`config.mk`:
```
export PLATFORM = ihp-sg13g2
export DESIGN_NAME = mvau_act_thresh
export DESIGN_NICKNAME = d
export VERILOG_FILES = /design/src/rtl/mvau_defn.sv /design/src/rtl/mvau_thresh_cmp.sv /design/src/rtl/mvau_act_thresh.sv
export SDC_FILE = /design/constraint.sdc
export NUM_CORES = 1
export LEC_CHECK = 0
export BUFFER_PORTS_ARGS = -buffer_cell sg13g2_buf_4
export CORE_MARGIN = 25
export CORE_UTILIZATION = 35
export CTS_CLUSTER_DIAMETER = 200
export DETAILED_ROUTE_END_ITERATION = 16
export PLACE_DENSITY = 0.72
export SLEW_MARGIN = 20
export SYNTH_ARGS = -nofsm -noshare
export SYNTH_HDL_FRONTEND = slang
export SYNTH_SLANG_ARGS = --single-unit
```
`constraint.sdc`:
```
create_clock -name clk -period 3.51 [get_ports clk]
set_input_delay 0.1755 -clock clk [delete_from_list [all_inputs] [get_ports clk]]
set_output_delay 0.1755 -clock clk [all_outputs]
set_load 0.1 [all_outputs]
```
`src/rtl/mvau_defn.sv`:
```
// -----------------------------------------------------------------------------
// mvau_defn -- shared definitions for the MVAU multi-threshold activation stage.
//   PE   : lanes per beat (output channels processed in parallel)
//   NF   : neuron folds; channel of lane p at fold f is f*PE+p
//   TA   : signed accumulator / threshold width
//   OB   : output bits per lane
//   NT   : thresholds per channel (2**OB - 1)
//   NF_T : width of the fold counter
// -----------------------------------------------------------------------------
package mvau_defn;

  localparam int PE   = 2;
  localparam int NF   = 4;
  localparam int TA   = 16;
  localparam int OB   = 2;
  localparam int NT   = (1 << OB) - 1;
  localparam int NF_T = $clog2(NF);

  typedef logic signed [TA-1:0] acc_t;

endpackage

```
`src/rtl/mvau_thresh_cmp.sv`:
```
// -----------------------------------------------------------------------------
// mvau_thresh_cmp -- combinational compare-and-count for one lane.
//   acc : signed accumulator value
//   thr : NT thresholds, threshold t at bits [t*TA +: TA], signed
//   cnt : number of thresholds with acc >= thr[t] (0..NT, fits OB bits)
// The result is a plain population count, so a non-ascending table still
// yields a well-defined value.
// -----------------------------------------------------------------------------
module mvau_thresh_cmp
  import mvau_defn::*;
(
  input  acc_t             acc,
  input  logic [NT*TA-1:0] thr,
  output logic [OB-1:0]    cnt
);

  always_comb begin
    // NOTE: combinational logic uses blocking '='; the default assignment
    // first guarantees every path drives cnt, so no latch is inferred.
    cnt = '0;
    for (int t = 0; t < NT; t++) begin
      // Both operands are signed TA-bit values: a true signed compare.
      if (acc >= acc_t'(thr[t*TA +: TA])) begin
        cnt = cnt + OB'(1);
      end
    end
  end

endmodule

```
`src/rtl/mvau_act_thresh.sv`:
```
// -----------------------------------------------------------------------------
// mvau_act_thresh -- multi-threshold activation stage behind the MVAU.
//   clk     : main clock
//   rst     : asynchronous reset, active-high
//   thres   : static threshold table, channel c / threshold t at
//             bits [(c*NT+t)*TA +: TA], ascending per channel
//   in_v    : input beat valid
//   in_r    : input ready
//   in_acc  : PE signed accumulators, lane p at bits [p*TA +: TA]
//   out_v   : output beat valid
//   out_r   : downstream ready
//   out_act : PE unsigned activations, lane p at bits [p*OB +: OB]
//
// Two-stage pipeline. Stage 1 captures the accumulators together with the
// thresholds of the current fold, so the fold counter can run ahead freely.
// Stage 2 holds the counted activations. Full backpressure: in_r depends on
// pipeline occupancy and out_r only, never on in_v.
// -----------------------------------------------------------------------------
module mvau_act_thresh
  import mvau_defn::*;
(
  input  logic                   clk,
  input  logic                   rst,
  input  logic [PE*NF*NT*TA-1:0] thres,
  input  logic                   in_v,
  output logic                   in_r,
  input  logic [PE*TA-1:0]       in_acc,
  output logic                   out_v,
  input  logic                   out_r,
  output logic [PE*OB-1:0]       out_act
);

  // Threshold bits belonging to one lane.
  localparam int LW = NT * TA;

  logic [NF_T-1:0]    nf_cnt;
  logic               s1_v;
  logic               s2_v;
  logic [PE*TA-1:0]   s1_acc;
  logic [PE*LW-1:0]   s1_thr;
  logic [PE*LW-1:0]   thr_sel;
  logic [PE*OB-1:0]   act_d;
  logic               adv;
  logic               xfer;

  assign adv   = !s2_v || out_r;
  assign in_r  = !s1_v || adv;
  assign xfer  = in_v && in_r;
  assign out_v = s2_v;

  // The PE channels of one fold are contiguous in the table.
  assign thr_sel = thres[int'(nf_cnt)*PE*LW +: PE*LW];

  // Control state: fold counter and stage valids.
  always_ff @(posedge clk or posedge rst) begin
    // NOTE: sequential state is updated with non-blocking '<=' so every
    // register samples pre-edge values regardless of statement order.
    if (rst) begin
      nf_cnt <= '0;
      s1_v   <= 1'b0;
      s2_v   <= 1'b0;
    end else begin
      if (xfer) begin
        nf_cnt <= (nf_cnt == NF_T'(NF - 1)) ? '0 : nf_cnt + 1'b1;
      end
      // Stage 1 refills (or empties) whenever it is free or moving on.
      if (in_r) begin
        s1_v <= in_v;
      end
      if (adv) begin
        s2_v <= s1_v;
      end
    end
  end

  // NOTE: stage-1 datapath registers carry no reset; their contents are
  // only observed when s1_v is set, which is reset.
  always_ff @(posedge clk) begin
    if (xfer) begin
      s1_acc <= in_acc;
      s1_thr <= thr_sel;
    end
  end

  for (genvar p = 0; p < PE; p++) begin : g_lane
    mvau_thresh_cmp u_cmp (
      .acc (acc_t'(s1_acc[p*TA +: TA])),
      .thr (s1_thr[p*LW +: LW]),
      .cnt (act_d[p*OB +: OB])
    );
  end

  // Output register; held while stalled so out_act is stable under
  // out_v && !out_r.
  always_ff @(posedge clk or posedge rst) begin
    if (rst) begin
      out_act <= '0;
    end else if (adv && s1_v) begin
      out_act <= act_d;
    end
  end

endmodule

```
* After elaboration in Yosys (flattened, before gate mapping) *
Index checks and enable logic that the tools add are counted.

storage, ports and cells
  flip-flop bits (word level) = 136
  latch bits = 0
  memory bits (writable) = 0
  memory bits (read-only) = 0
  input bits = 420
  output and inout port bits = 6
  logic and storage cells = 33
  memories kept = 0

cells by class
  add/sub/neg operators = 5
  $mul = 1
  divide/modulo/power cells = 0
  order comparisons = 6
  eq/ne operators = 1
  shift operators = 1
  muxes and demuxes = 7
  bitwise gates (word level) = 0
  reductions and logical operators = 6

operator list
  cell                 count
  $shiftx 384x10->96   1
  $ge 16x16->1         6
  $mux 2               5
  $add 2x1->2 const B  3
  $add 1x1->2 const B  2
  $mul 2x2->4 const B  1
  $eq 2x2->1 const B   1
  $logic_and 1x1->1    2
  $logic_not 1->1      2
  $logic_or 1x1->1     2
  $mux 1               2

* Depth between registers and ports, before layout *
Gate-level depths: netlist (run 1).

  depth after elaboration = 6
  depth in mapped cells = 12
  gate-level depth less buffers = 11

* Modules after synthesis *
Synthesis (run 1) repeated with hierarchy kept, for this count alone.

second synthesis, totals
  cell total of the unflattened synthesis = 748
  area, all modules = 16,822.7 µm²

by module, submodules not included
  module           times used  cells each  area each (µm²)  sequential area each (µm²)
  mvau_act_thresh  1           412         13,720.5         6,662.5
  mvau_thresh_cmp  2           168         1,551.1          0.0

* Worst setup path after synthesis (run 1) *
Ideal clock, no wire load.

  path kind = register to register
  start point = register s2_v (netlist: out_v)
  end point = register s1_thr[6]
  library setup time = 122 ps
  arrival time = 1,711 ps
  data required time = 3,388 ps
  slack = 1,677 ps
  cell stages (with the launch flop) = 7
  path buffers = 3
  clock period less this slack = 1,833 ps
  cell sequence = dfrbpq_1 -> nand3b_1 -> buf_1 -> nand2_1 -> buf_1 -> buf_1 -> mux2_1

on the way
  longest elaborated chain between the ends = 4

RTL lines
  item                    RTL line               RTL
  start, declared         mvau_act_thresh.sv:38  logic s2_v;
  start signal, assigned  mvau_act_thresh.sv:71  s2_v <= s1_v;
  $logic_not 1->1         mvau_act_thresh.sv:46  assign adv = !s2_v || out_r;
  $logic_or 1x1->1        mvau_act_thresh.sv:46
  $logic_or 1x1->1        mvau_act_thresh.sv:47  assign in_r = !s1_v || adv;
  named net in_r          mvau_act_thresh.sv:26  output logic in_r,
  $logic_and 1x1->1       mvau_act_thresh.sv:48  assign xfer = in_v && in_r;
  end signal, assigned    mvau_act_thresh.sv:81  s1_thr <= thr_sel;
  end, declared           mvau_act_thresh.sv:40  logic [PE*LW-1:0] s1_thr;

The timed path passes the listed nets, and every way through them passes these cells.
A chain may end at the register's enable or synchronous reset.

* Worst setup path in the final report (run 1) *
  start point = register s1_acc[18]
  end point = register out_act[2]

on the way
  longest elaborated chain between the ends = 6
  elaborated cells between the ends (all ways) = 8
  those cells by class = 2 x add/sub; 3 x order compare; 3 x mux

RTL lines
  item                    RTL line               RTL
  start, declared         mvau_act_thresh.sv:39  logic [PE*TA-1:0] s1_acc;
  start signal, assigned  mvau_act_thresh.sv:80  s1_acc <= in_acc;
  $ge 16x16->1            mvau_thresh_cmp.sv:23  if (acc >= acc_t'(thr[t*TA +: TA])) begin
  $mux 1                  mvau_thresh_cmp.sv:23
  $add 1x1->2             mvau_thresh_cmp.sv:24  cnt = cnt + OB'(1);
  $mux 2                  mvau_thresh_cmp.sv:23
  $add 2x1->2             mvau_thresh_cmp.sv:24
  $mux 2 (*)              mvau_thresh_cmp.sv:23
  end signal, assigned    mvau_act_thresh.sv:99  out_act <= act_d;
  end, declared           mvau_act_thresh.sv:30  output logic [PE*OB-1:0] out_act

Mark *: on every way between the ends. The rest lies on a longest branch, timed or not.

==> out/metrics.yaml, run 1 <==
drt:
  wl_metal3_um: 24800
  dr.pass1.iters: 4
  ant_nets: 0
  drc: 0
  wl_per_cell_um: 34.1
  vias_per_cell: 5.59
  via_count: 8211
  drt_wl_total_um: 50100
  drt-initial-drc-count: 349
  drt-metal2-wl_um: 24300
  wl_metal4_um: 1050
clocking:
  cts_tree: "built"
  cts_sinks: 136
  clk_path_buf_depth: 3
  cts_max_level: 5
  cts_root_buf: "buf_8"
  numCtsBuffers: 49
  cts_resized: 0
  clock_latency_ns: 0.37
  clk_pin_slew_worst_paths_ns: 0.03
logic_synthesis:
  netlist_area_um2: 17100
  yosysTopAreaCell: "dfrbpq_1"
  avgSynthCellArea_um2: 20.5
  ys_ff_latch: 136
  ys.flop_type: "dfrbpq_1"
  ys.warnings.count: 1
  synthTopCellsByArea: "dfrbpq_1 (39%), mux4_1 (21%), mux2_1 (14%), nand2b_1 (3.5%), o21ai_1 (2.7%)"
  netlist_instances: 832
  yosysUniqueCellTypes: 40
  seq_area_frac_synth: 0.391
  synth_top_area_share: 0.391
worst_hold_path:
  hold_path_class: "in -> reg"
power_and_ir_drop:
  leakage_uw: 1.64
  power_density_nw_per_um2: 338
  ir_drop_mv: 3.78
worst_setup_path:
  crit_chain: "buf_1 -> nor2b_1 -> nor3_1 -> nor4_1 -> nor3_2 -> nor4_2 -> nor4_2 -> a221oi_1 -> o21ai_1 -> xor2_1 -> xnor2_1 -> o21ai_1"
  critical_path_class: "reg -> reg"
  worst-endpoint-required_ns: 3.74
  worstPathBufferInverterCount: 1
  cp_slowest_cell: "a221oi_1"
  arrival_ns: 2.22
  critical-path-max-stage-delay_ns: 0.22
  endpoint_kind: "register"
  crit_family: "simple AND/OR/NAND/NOR gates"
  worstSetupStartpointType: "register"
  cp_max_fo: 8
floorplan:
  die_h_um: 271
  dieArea_um2: 73300
  rows: 58
  io_pins: 426
  start_util: 0.353
  tapCellCount: 0
  core-area_um2: 48300
  fp.dieW_um: 271
global_routing:
  antenna_found_initial: 0
  grt_pass1_wl_um: 71700
  grt_pass1_vias: 8999
  grtUsageTotal: 0.0887
  grt_start_max_net_pins: 17
  grt_overflow: 0
timing:
  min_period_ns: 1.99
  fin_tns_setup_ns: 0
  drv_fanout: 1
  holdWs_ns: 0.0471
  drv_slew: 0
  fin_crit_sh: 0.567
  finalHoldViolCount: 0
  skew_ns: 0.00743
  setup_viol: 0
  rsz0062_at_grt: "false"
  worst_slew_margin_rel: 0.829
  worst_slew_pin_slew_ns: 0.430
  max_freq_ghz: 0.503
run_status:
  status: "finished, violations left"
  violations: "fanout limit"
cells_and_area:
  syn2layout_area_growth_pct: 52.8
  nets: 1883
  final_util: 0.540
  diodes: 0
  drive_gt1_frac: 0.336
place:
  globalplace.congestion: 0.636
  port_buffers: 425
  place_hpwl_um: 43100
run:
  cap_violations: 0
## final timing paths
path	depth (start not counted)	end	slack (ns)	startpoint
max	12	out_act[2]	1.52	s1_acc[18]
min	3	out_v	0.05	out_r
max reg2reg	12	out_act[2]	1.52	s1_acc[18]
min reg2reg	2	out_act[1]	0.28	out_act[1]
max in group asynchronous	2	out_act[0]	3.22	rst
min in group asynchronous	2	nf_cnt[0]	0.26	rst
## per-layer routing
layer | part of all wire | GRT usage
Metal5 | 0 | 0
Metal4 | 0.021 | 0.000826
Metal3 | 0.49 | 0.157
Metal2 | 0.49 | 0.201
## cell type report
class	count	area [um^2]
clock buffer	49	1500
clock inverter	8	43.5
fill	2553	22200
inverter	43	261
multi-input combinational	590	9540
sequential	136	6660
tie	128	929
timing repair buffer	515	7130
## cell usage after synthesis (2+ instances only)
| library cell | number |
|---|---|
| or2_1 | 3 |
| nand4_1 | 5 |
| nand3_1 | 8 |
| nor2b_1 | 35 |
| inv_8 | 2 |
| buf_1 | 53 |
| or4_1 | 2 |
| buf_8 | 6 |
| or3_1 | 3 |
| buf_2 | 2 |
| or3_2 | 2 |
| nor4_2 | 2 |
| nor3_1 | 12 |
| a21o_1 | 6 |
| mux2_1 | 127 |
| nor3_2 | 3 |
| xor2_1 | 5 |
| a221oi_1 | 14 |
| and3_1 | 3 |
| o21ai_1 | 50 |
| nand2b_1 | 66 |
| xnor2_1 | 8 |
| a22oi_1 | 11 |
| mux4_1 | 96 |
| nand3b_1 | 9 |
| nor4_1 | 11 |
| nor2_1 | 25 |
| nand2_1 | 42 |
| a21oi_1 | 31 |
| inv_1 | 40 |
| dfrbpq_1 | 136 |
| and2_1 | 6 |
## tightest hold or removal path, stage by stage
cell,delay [ns]
buf_4,0.07
nand2b_1,0.08
nand2b_1,0.06
## power by group
group,total (uW),switching (uW),internal [uW]
Sequential,3360,400,2960
Clock,1950,591,1360
Combinational,3500,1340,2150
## registers in the layout, indices dropped and copies added (netlist names)
| name | count |
|---|---|
| s1_acc | 32 |
| out_act | 4 |
| out_v | 1 |
| nf_cnt | 2 |
| s1_thr | 96 |
| s1_v | 1 |
## logic make-up (layout without fill, tap and decap cells)
logic type,Yosys count,in the layout,synth area share
muxes,224,224,0.351
AOI/OAI and AO/OA,112,112,0.0665
and+or+nand+nor,241,241,0.131
other,1,128,0.000425
xor gates and xnor gates,13,13,0.0111
buffers and inverters,105,615,0.0499
DFF,136,136,0.391
## repair_timing
item                                   in CTS  in global routing
setup buffers                               0                  0
endpoints found under the hold margin      33                  1
hold buffers                               32                  1
## per-stage QoR
step | power (uW) | cells | worst slack, ns | instance area (um^2)
global placement | 6800 | 1379 | 1.55 | 24000
detailed placement | 6860 | 1379 | 1.53 | 24000
finish | 8810 | 1469 | 1.52 | 26100
CTS | 8860 | 1468 | 1.52 | 26100
floorplan | 6000 | 959 | 1.68 | 18000
global route | 9250 | 1469 | 1.36 | 26100
## layout by cell type, fill, tap and decap left out, types with 5 or more instances in the layout
cell	instances
dlygate4sd3_1	33
nor4_1	11
inv_1	48
mux2_1	127
tiehi	128
nand3_1	8
nor2_1	25
nor3_1	12
mux4_1	96
o21ai_1	50
nand2_1	42
buf_8	33
nor2b_1	35
a221oi_1	14
a21oi_1	31
buf_2	5
and2_1	6
nand4_1	5
a21o_1	6
buf_1	52
a22oi_1	11
buf_16	16
dfrbpq_1	136
buf_4	425
xor2_1	5
nand2b_1	66
nand3b_1	9
xnor2_1	8
No activity file was read; power rests on OpenSTA's default activity.
==> run 2, diff against run 1 <==
- PLACE_DENSITY: 0.72 -> 0.74
- clock period: 3.51 -> 1.61 ns (I/O delays scaled with it)
==> run 2 against run 1 <==
Net effect:
- the flow finishes with violations (fanout limit, setup timing)
- cell area is 3.1% higher
- die area stayed put
- largest cell class unchanged
- power is 120% higher
- via count is 4.2% higher
- combinational power is 140% higher
- sequential cell count stayed put
- core utilization is 1.7 points higher
- global-route usage is 0.39 points higher
- highest routed layer is now Metal5
- cell count is 3.7% higher
- non-clock buffer count is 53 higher
- critical endpoint unchanged
==> out/metrics.yaml, run 2 (synthesized netlist as in run 1, its figures left out) <==
power_and_ir_drop:
  leakage_uw: 1.60  # -2.4%
  ir_drop_mv: 11.9  # +210%
  total_power_uw: 19800  # +120%
  power_density_nw_per_um2: 737  # +120%
cells_and_area:
  final_util: 0.557  # +0.0169
  multiInputGateArea_um2: 9610  # +0.72%
  nets: 1936  # +2.8%
  final_common_cell: "buf_4"
  regMostFlops: "s1_thr"
  nFillCells: 2509  # -1.7%
  seqCellArea_um2: 6670  # +0.16%
  reg_top3: "s1_thr (96), s1_acc (32), out_act (4)"
  diodes: 0  # unchanged
  drive_gt1_frac: 0.365  # +0.0295
  largest_reg_flops: 96  # unchanged
  syn2layout_area_growth_pct: 57.6
  layout_common_cells: "buf_4 (431), dfrbpq_1 (130), tiehi (128)"
timing:
  min_period_ns: 1.78  # -0.209 ns
  worst_slew_pin_slew_ns: 0.425  # -0.00472 ns
  skew_ns: 0.00575  # -0.00168 ns
  fin_crit_sh: 1.11  # +0.539
  max_freq_ghz: 0.562  # +12%
  drv_slew: 0  # unchanged
  holdWs_ns: 0.0669  # +0.0197 ns
  finalHoldViolCount: 0  # unchanged
  fin_tns_setup_ns: -0.293  # -0.293 ns
  worst_slew_margin_rel: 0.831  # +0.00188
  drv_fanout: 1  # unchanged
  setup_viol: 2  # +2
  fin_ws_ns: -0.170  # -1.69 ns
  rsz0062_at_grt: "true"
place:
  globalplace.congestion: 0.638  # +0.35%
  pre_cts_ws_ns: -0.230  # -1.76 ns
  place_hpwl_um: 45000  # +4.6%
  port_buffers: 425  # unchanged
worst_setup_path:
  reg2reg_from: "s1_acc[16]"
  r2r_setup_slack_ns: -0.17  # -1.69 ns
  crit_end: "out_act[2]"
  worstSetupStartpointType: "register"
  crit_family: "compound AO/OA/AOI/OAI gates"
  crit_chain: "nand2b_2 -> a221oi_1 -> buf_2 -> nor4_2 -> nor3_2 -> buf_1 -> nand3b_1 -> nand3_1 -> a221oi_1 -> o21ai_1 -> xor2_1 -> xnor2_1 -> o21ai_1"
  cp-startpoint: "s1_acc[16]"
  critical-path-max-stage-delay_ns: 0.19  # -0.03 ns
  arrival_ns: 2.01  # -0.21 ns
  cp_slowest_cell: "nor3_2"
  worst-endpoint-required_ns: 1.84  # -1.90 ns
  cp.depth: 13  # +1
  cp_max_fo: 4  # -4
  endpoint_kind: "register"
  r2r_cells: 13  # +1
  r2r-end: "out_act[2]"
  worstPathBufferInverterCount: 2  # +1
  critical_path_class: "reg -> reg"
run_status:
  violations: "fanout limit, setup timing"
  status: "finished, violations left"
floorplan:
  die_h_um: 271  # unchanged
  tapCellCount: 0  # unchanged
  start_util: 0.353  # unchanged
  dieArea_um2: 73300  # unchanged
  rows: 58  # unchanged
  fp.dieW_um: 271  # unchanged
  core-area_um2: 48300  # unchanged
  io_pins: 426  # unchanged
drt:
  wl_per_cell_um: 34.6  # +1.3%
  drc: 0  # unchanged
  drt-initial-drc-count: 450  # +29%
  dr.pass1.iters: 5  # +1
  via_count: 8558  # +4.2%
  ant_nets: 0  # unchanged
  drt_wl_total_um: 52700  # +5.0%
  vias_per_cell: 5.62  # +0.53%
clocking:
  cts_root_buf: "buf_8"
  cts_tree: "built"
  cts_sinks: 136  # unchanged
  numCtsBuffers: 49  # unchanged
  clock_latency_ns: 0.37  # about the same
  cts_max_level: 5  # unchanged
  clk_pin_slew_worst_paths_ns: 0.03  # about the same
  clk_path_buf_depth: 3  # unchanged
global_routing:
  antenna_found_initial: 0  # unchanged
  grt_pass1_wl_um: 74800  # +4.3%
  grtUsageTotal: 0.0926  # +0.00390
  grt_start_max_net_pins: 17  # unchanged
  grt_overflow: 0  # unchanged
  grt_pass1_vias: 9289  # +3.2%
run:
  cap_violations: 0  # unchanged
worst_hold_path:
  hold_path_class: "in -> reg"
[run 2: changes by cell type in the layout (fill, tap and decap cells not counted), sizes merged]
cell | previous run | this run
dlygate4sd3 | 33 | 35
buf | 531 | 583
[run 2: per-layer routing]
layer / track usage / wire (um) / vias up
Metal5: 0 / 12 / -
Metal4: 0.00189 / 1220 / 2
Metal3: 0.160 / 25500 / 197
Metal2: 0.214 / 26000 / 3807
Metal1: - / - / 4552
[run 2: final cells by class]
class,instances,area share
repair buffers,568,0.292
tie cells,128,0.0346
clock buffers,50,0.0562
multi-input cells,590,0.357
inverters,43,0.0101
clock inverters,8,0.00162
flip-flops and latches,136,0.248
[run 2: report_power, final]
group / internal, uW / switching [uW]
Clock: 2960 / 1270
Combinational: 5080 / 3180
Sequential: 6470 / 830
[run 2: what timing repair did]
| item | in CTS | in global routing |
|---|---|---|
| setup buffers | 3 | 4 |
| hold endpoints to repair | 35 | 0 |
| endpoints found under the setup margin | 2 | 4 |
| resized for setup | 6 | 17 |
| hold buffers | 35 | 0 |
| pin swaps | 14 | 20 |
[run 2: worst min path at each step]
| stage | end | start | cells after the start |
|---|---|---|---|
| floorplan | s1_v | in_v | 1 |
| CTS | s1_thr[18] | thres[114] | 3 |
| global route | s1_thr[19] | thres[19] | 3 |
| finish | s1_thr[38] | thres[134] | 3 |
| global placement | s1_v | in_v | 2 |
| detailed placement | s1_v | in_v | 2 |
[run 2: metrics by stage]
step	std cells	area [um^2]
2_1_floorplan	959	18000
3_3_place_gp	1425	24600
3_5_place_dp	1425	24600
4_1_cts	1519	26800
5_1_grt	1523	26900
6_report	1523	26900
[run 2: worst reg2reg max path: stages, from the launching register on]
cell and delay, ns:
dfrbpq_1 0.17, nand2b_2 0.10, a221oi_1 0.14, buf_2 0.13
nor4_2 0.04, nor3_2 0.19, buf_1 0.12, nand3b_1 0.08
nand3_1 0.06, a221oi_1 0.12, o21ai_1 0.16, xor2_1 0.16
xnor2_1 0.08, o21ai_1 0.09
==> run 3, diff against run 2 <==
- CELL_PAD_IN_SITES_DETAIL_PLACEMENT: not set -> 0
- CELL_PAD_IN_SITES_GLOBAL_PLACEMENT: not set -> 1
- PLACE_DENSITY: 0.74 -> 0.88
==> run 3 against run 2 <==
Net effect:
- the flow still finishes with violations (fanout limit, setup timing)
- non-clock buffer count up 2
- cell count rose by 0.13%
- power down 0.82%
- critical endpoint unchanged
- worst setup slack worse by 0.051 ns
- cell area shrank 0.45%
- critical path type unchanged
- clock skew is 0.0013 ns lower
==> out/metrics.yaml, run 3 (synthesized netlist as in run 1, its figures left out) <==
worst_setup_path:
  r2r_setup_slack_ns: -0.22  # -0.05 ns
  endpoint_kind: "register"
  r2r-end: "out_act[2]"
  cp_max_fo: 4  # unchanged
  r2r_cells: 13  # unchanged
  worst-endpoint-required_ns: 1.85  # about the same
  arrival_ns: 2.07  # +0.06 ns
  worstSetupStartpointType: "register"
  critical_path_class: "reg -> reg"
  reg2reg_from: "s1_thr[82]"
power_and_ir_drop:
  power_switching_uw: 5250  # -0.72%
  seqPwrFrac: 0.370  # about the same
  pwr-share-clk: 0.216  # +0.002
  p_sw_frac: 0.267  # +0.000277
  leakage_uw: 1.61  # +0.42%
  power_density_nw_per_um2: 734  # -0.37%
  ir_drop_mv: 9.58  # -19%
  internal_power_uw: 14400  # -0.86%
  power_frac_comb: 0.414  # -0.003
floorplan:
  core-area_um2: 48300  # unchanged
  start_util: 0.353  # unchanged
  rows: 58  # unchanged
  fp.dieW_um: 271  # unchanged
  die_h_um: 271  # unchanged
  dieArea_um2: 73300  # unchanged
  io_pins: 426  # unchanged
  tapCellCount: 0  # unchanged
clocking:
  clk_path_buf_depth: 3  # unchanged
  clk_pin_slew_worst_paths_ns: 0.03  # about the same
  cts_tree: "built"
  numCtsBuffers: 49  # unchanged
  cts_sinks: 136  # unchanged
  cts_root_buf: "buf_8"
  clock_latency_ns: 0.37  # about the same
  cts_max_level: 5  # unchanged
global_routing:
  busiest_layer: "Metal2"
  grt_util_metal2: 0.217  # +0.00301
  grt_pass1_vias: 9098  # -2.1%
  grt_start_max_net_pins: 17  # unchanged
  grt_overflow: 0  # unchanged
  antenna_found_initial: 0  # unchanged
  globalRoutemetal3Util: 0.151  # -0.00851
  grtUsageTotal: 0.0905  # -0.00214
  gr-usage-metal4: 0  # -0.00189
  grt_pass1_wl_um: 73400  # -1.9%
timing:
  skew_ns: 0.00444  # -0.00131 ns
  fin_tns_setup_ns: -0.377  # -0.0841 ns
  worst_slew_margin_rel: 0.869  # +0.0384
  max_freq_ghz: 0.546  # -2.8%
  fin_crit_sh: 1.14  # +0.0314
  fin_ws_ns: -0.220  # -0.0506 ns
  setup_viol: 2  # unchanged
  drv_slew: 0  # unchanged
  min_period_ns: 1.83  # +0.0506 ns
  worst_slew_pin_slew_ns: 0.329  # -0.0962 ns
  drv_fanout: 1  # unchanged
  finalHoldViolCount: 0  # unchanged
  rsz0062_at_grt: "true"
cells_and_area:
  nFillCells: 2508  # -0.040%
  diodes: 0  # unchanged
  final_cells: 1525  # +0.13%
  final_util: 0.554  # -0.00248
  largest_reg_flops: 96  # unchanged
  drive_gt1_frac: 0.357  # -0.00769
  regMostFlops: "s1_thr"
  syn2layout_area_growth_pct: 56.9
  layout_common_cells: "buf_4 (428), dfrbpq_1 (129), tiehi (128)"
  reg_top3: "s1_thr (96), s1_acc (32), out_act (4)"
  final_common_cell: "buf_4"
  nets: 1938  # +0.10%
drt:
  wl_per_cell_um: 33.8  # -2.1%
  vias_per_cell: 5.53  # -1.5%
  drt-initial-drc-count: 482  # +7.1%
  drc: 0  # unchanged
  ant_nets: 0  # unchanged
  drt_wl_total_um: 51600  # -2.0%
  via_count: 8437  # -1.4%
  dr.pass1.iters: 5  # unchanged
run:
  cap_violations: 0  # unchanged
run_status:
  violations: "fanout limit, setup timing"
  status: "finished, violations left"
place:
  dp_cells: 1422  # -0.21%
  place_hpwl_um: 44300  # -1.6%
  port_buffers: 425  # unchanged
  pre_cts_ws_ns: -0.216  # +0.0143 ns
  globalplace.congestion: 0.637  # about the same
worst_hold_path:
  holdPathStages: 3  # unchanged
  hold-path-endpoint: "s1_thr[18]"
  hold_path_class: "in -> reg"
  hp-start: "thres[114]"
-- run 3: cell types whose count changed in the layout (fill, tap and decap cells not counted), moves of 2 or more --
cell	change
buf_1	+17
buf_2	-4
buf_4	-3
buf_8	-8
nor2b_1	-2
nor2b_2	+2
nor4_1	-2
nor4_2	+2
-- run 3: final cells by class --
type,instances,area (um^2),share of cell area
clock buffer,50,1510,0.0565
clock inverter,8,43.5,0.00163
inverter,43,265,0.00990
multi-input combinational,590,9640,0.360
sequential,136,6680,0.249
tie,128,929,0.0347
timing repair buffer,570,7710,0.288
-- run 3: power by group through the flow --
stage / Sequential (uW) / Clock [uW] / Combinational, uW
after floorplan: 7090 / 0 / 6000
after global placement: 7280 / 0 / 7790
after detailed placement: 7320 / 0 / 7920
after CTS: 7300 / 4290 / 8050
after global routing: 7430 / 4470 / 8710
final: 7270 / 4240 / 8130
-- run 3: worst max-delay path by stage --
stage               start          to  slack (ns)
6_report       s1_thr[82]  out_act[2]       -0.22
5_1_grt        s1_acc[16]  out_act[2]       -0.36
4_1_cts        s1_acc[16]  out_act[2]       -0.11
3_5_place_dp   s1_thr[82]  out_act[2]       -0.22
3_3_place_gp   s1_thr[82]  out_act[2]       -0.13
2_1_floorplan  s1_thr[82]  out_act[2]       0.006
-- run 3: repair_timing --
action                                  in CTS  in global routing
pin swaps                                   17                 24
gates resized for setup                      9                 15
cloned                                       0                  0
hold buffers                                35                  0
hold endpoints to repair                    35                  0
setup buffers                                3                  7
endpoints found under the setup margin       2                  4
-- run 3: per-stage QoR --
| step | area [um^2] | power [uW] | hold WS (ns) |
|---|---|---|---|
| after floorplan | 18000 | 13100 | 0.177 |
| after global placement | 24400 | 15100 | 0.259 |
| after detailed placement | 24400 | 15200 | 0.262 |
| after CTS | 26600 | 19600 | 0.0442 |
| after global routing | 26800 | 20600 | 0.0412 |
| final | 26800 | 19600 | 0.0662 |
-- run 3: per-layer routing --
| layer | vias up | routed length [um] | part of all wire |
|---|---|---|---|
| Metal2 | 3740 | 26900 | 0.52 |
| Metal1 | 4563 | - | - |
| Metal5 | - | 0 | 0 |
| Metal3 | 134 | 24100 | 0.47 |
| Metal4 | 0 | 604 | 0.012 |
-- run 3: worst max-delay path, stage by stage (launching register included) --
cell and delay, ns:
dfrbpq_2 0.21, buf_1 0.09, nor2b_1 0.08, or2_2 0.15, nor4_2 0.14, nor3_2 0.10, buf_1 0.09, nand3_1 0.04
nand3_1 0.07, a221oi_1 0.25, o21ai_1 0.15, xor2_1 0.14, xnor2_1 0.11, o21ai_1 0.08
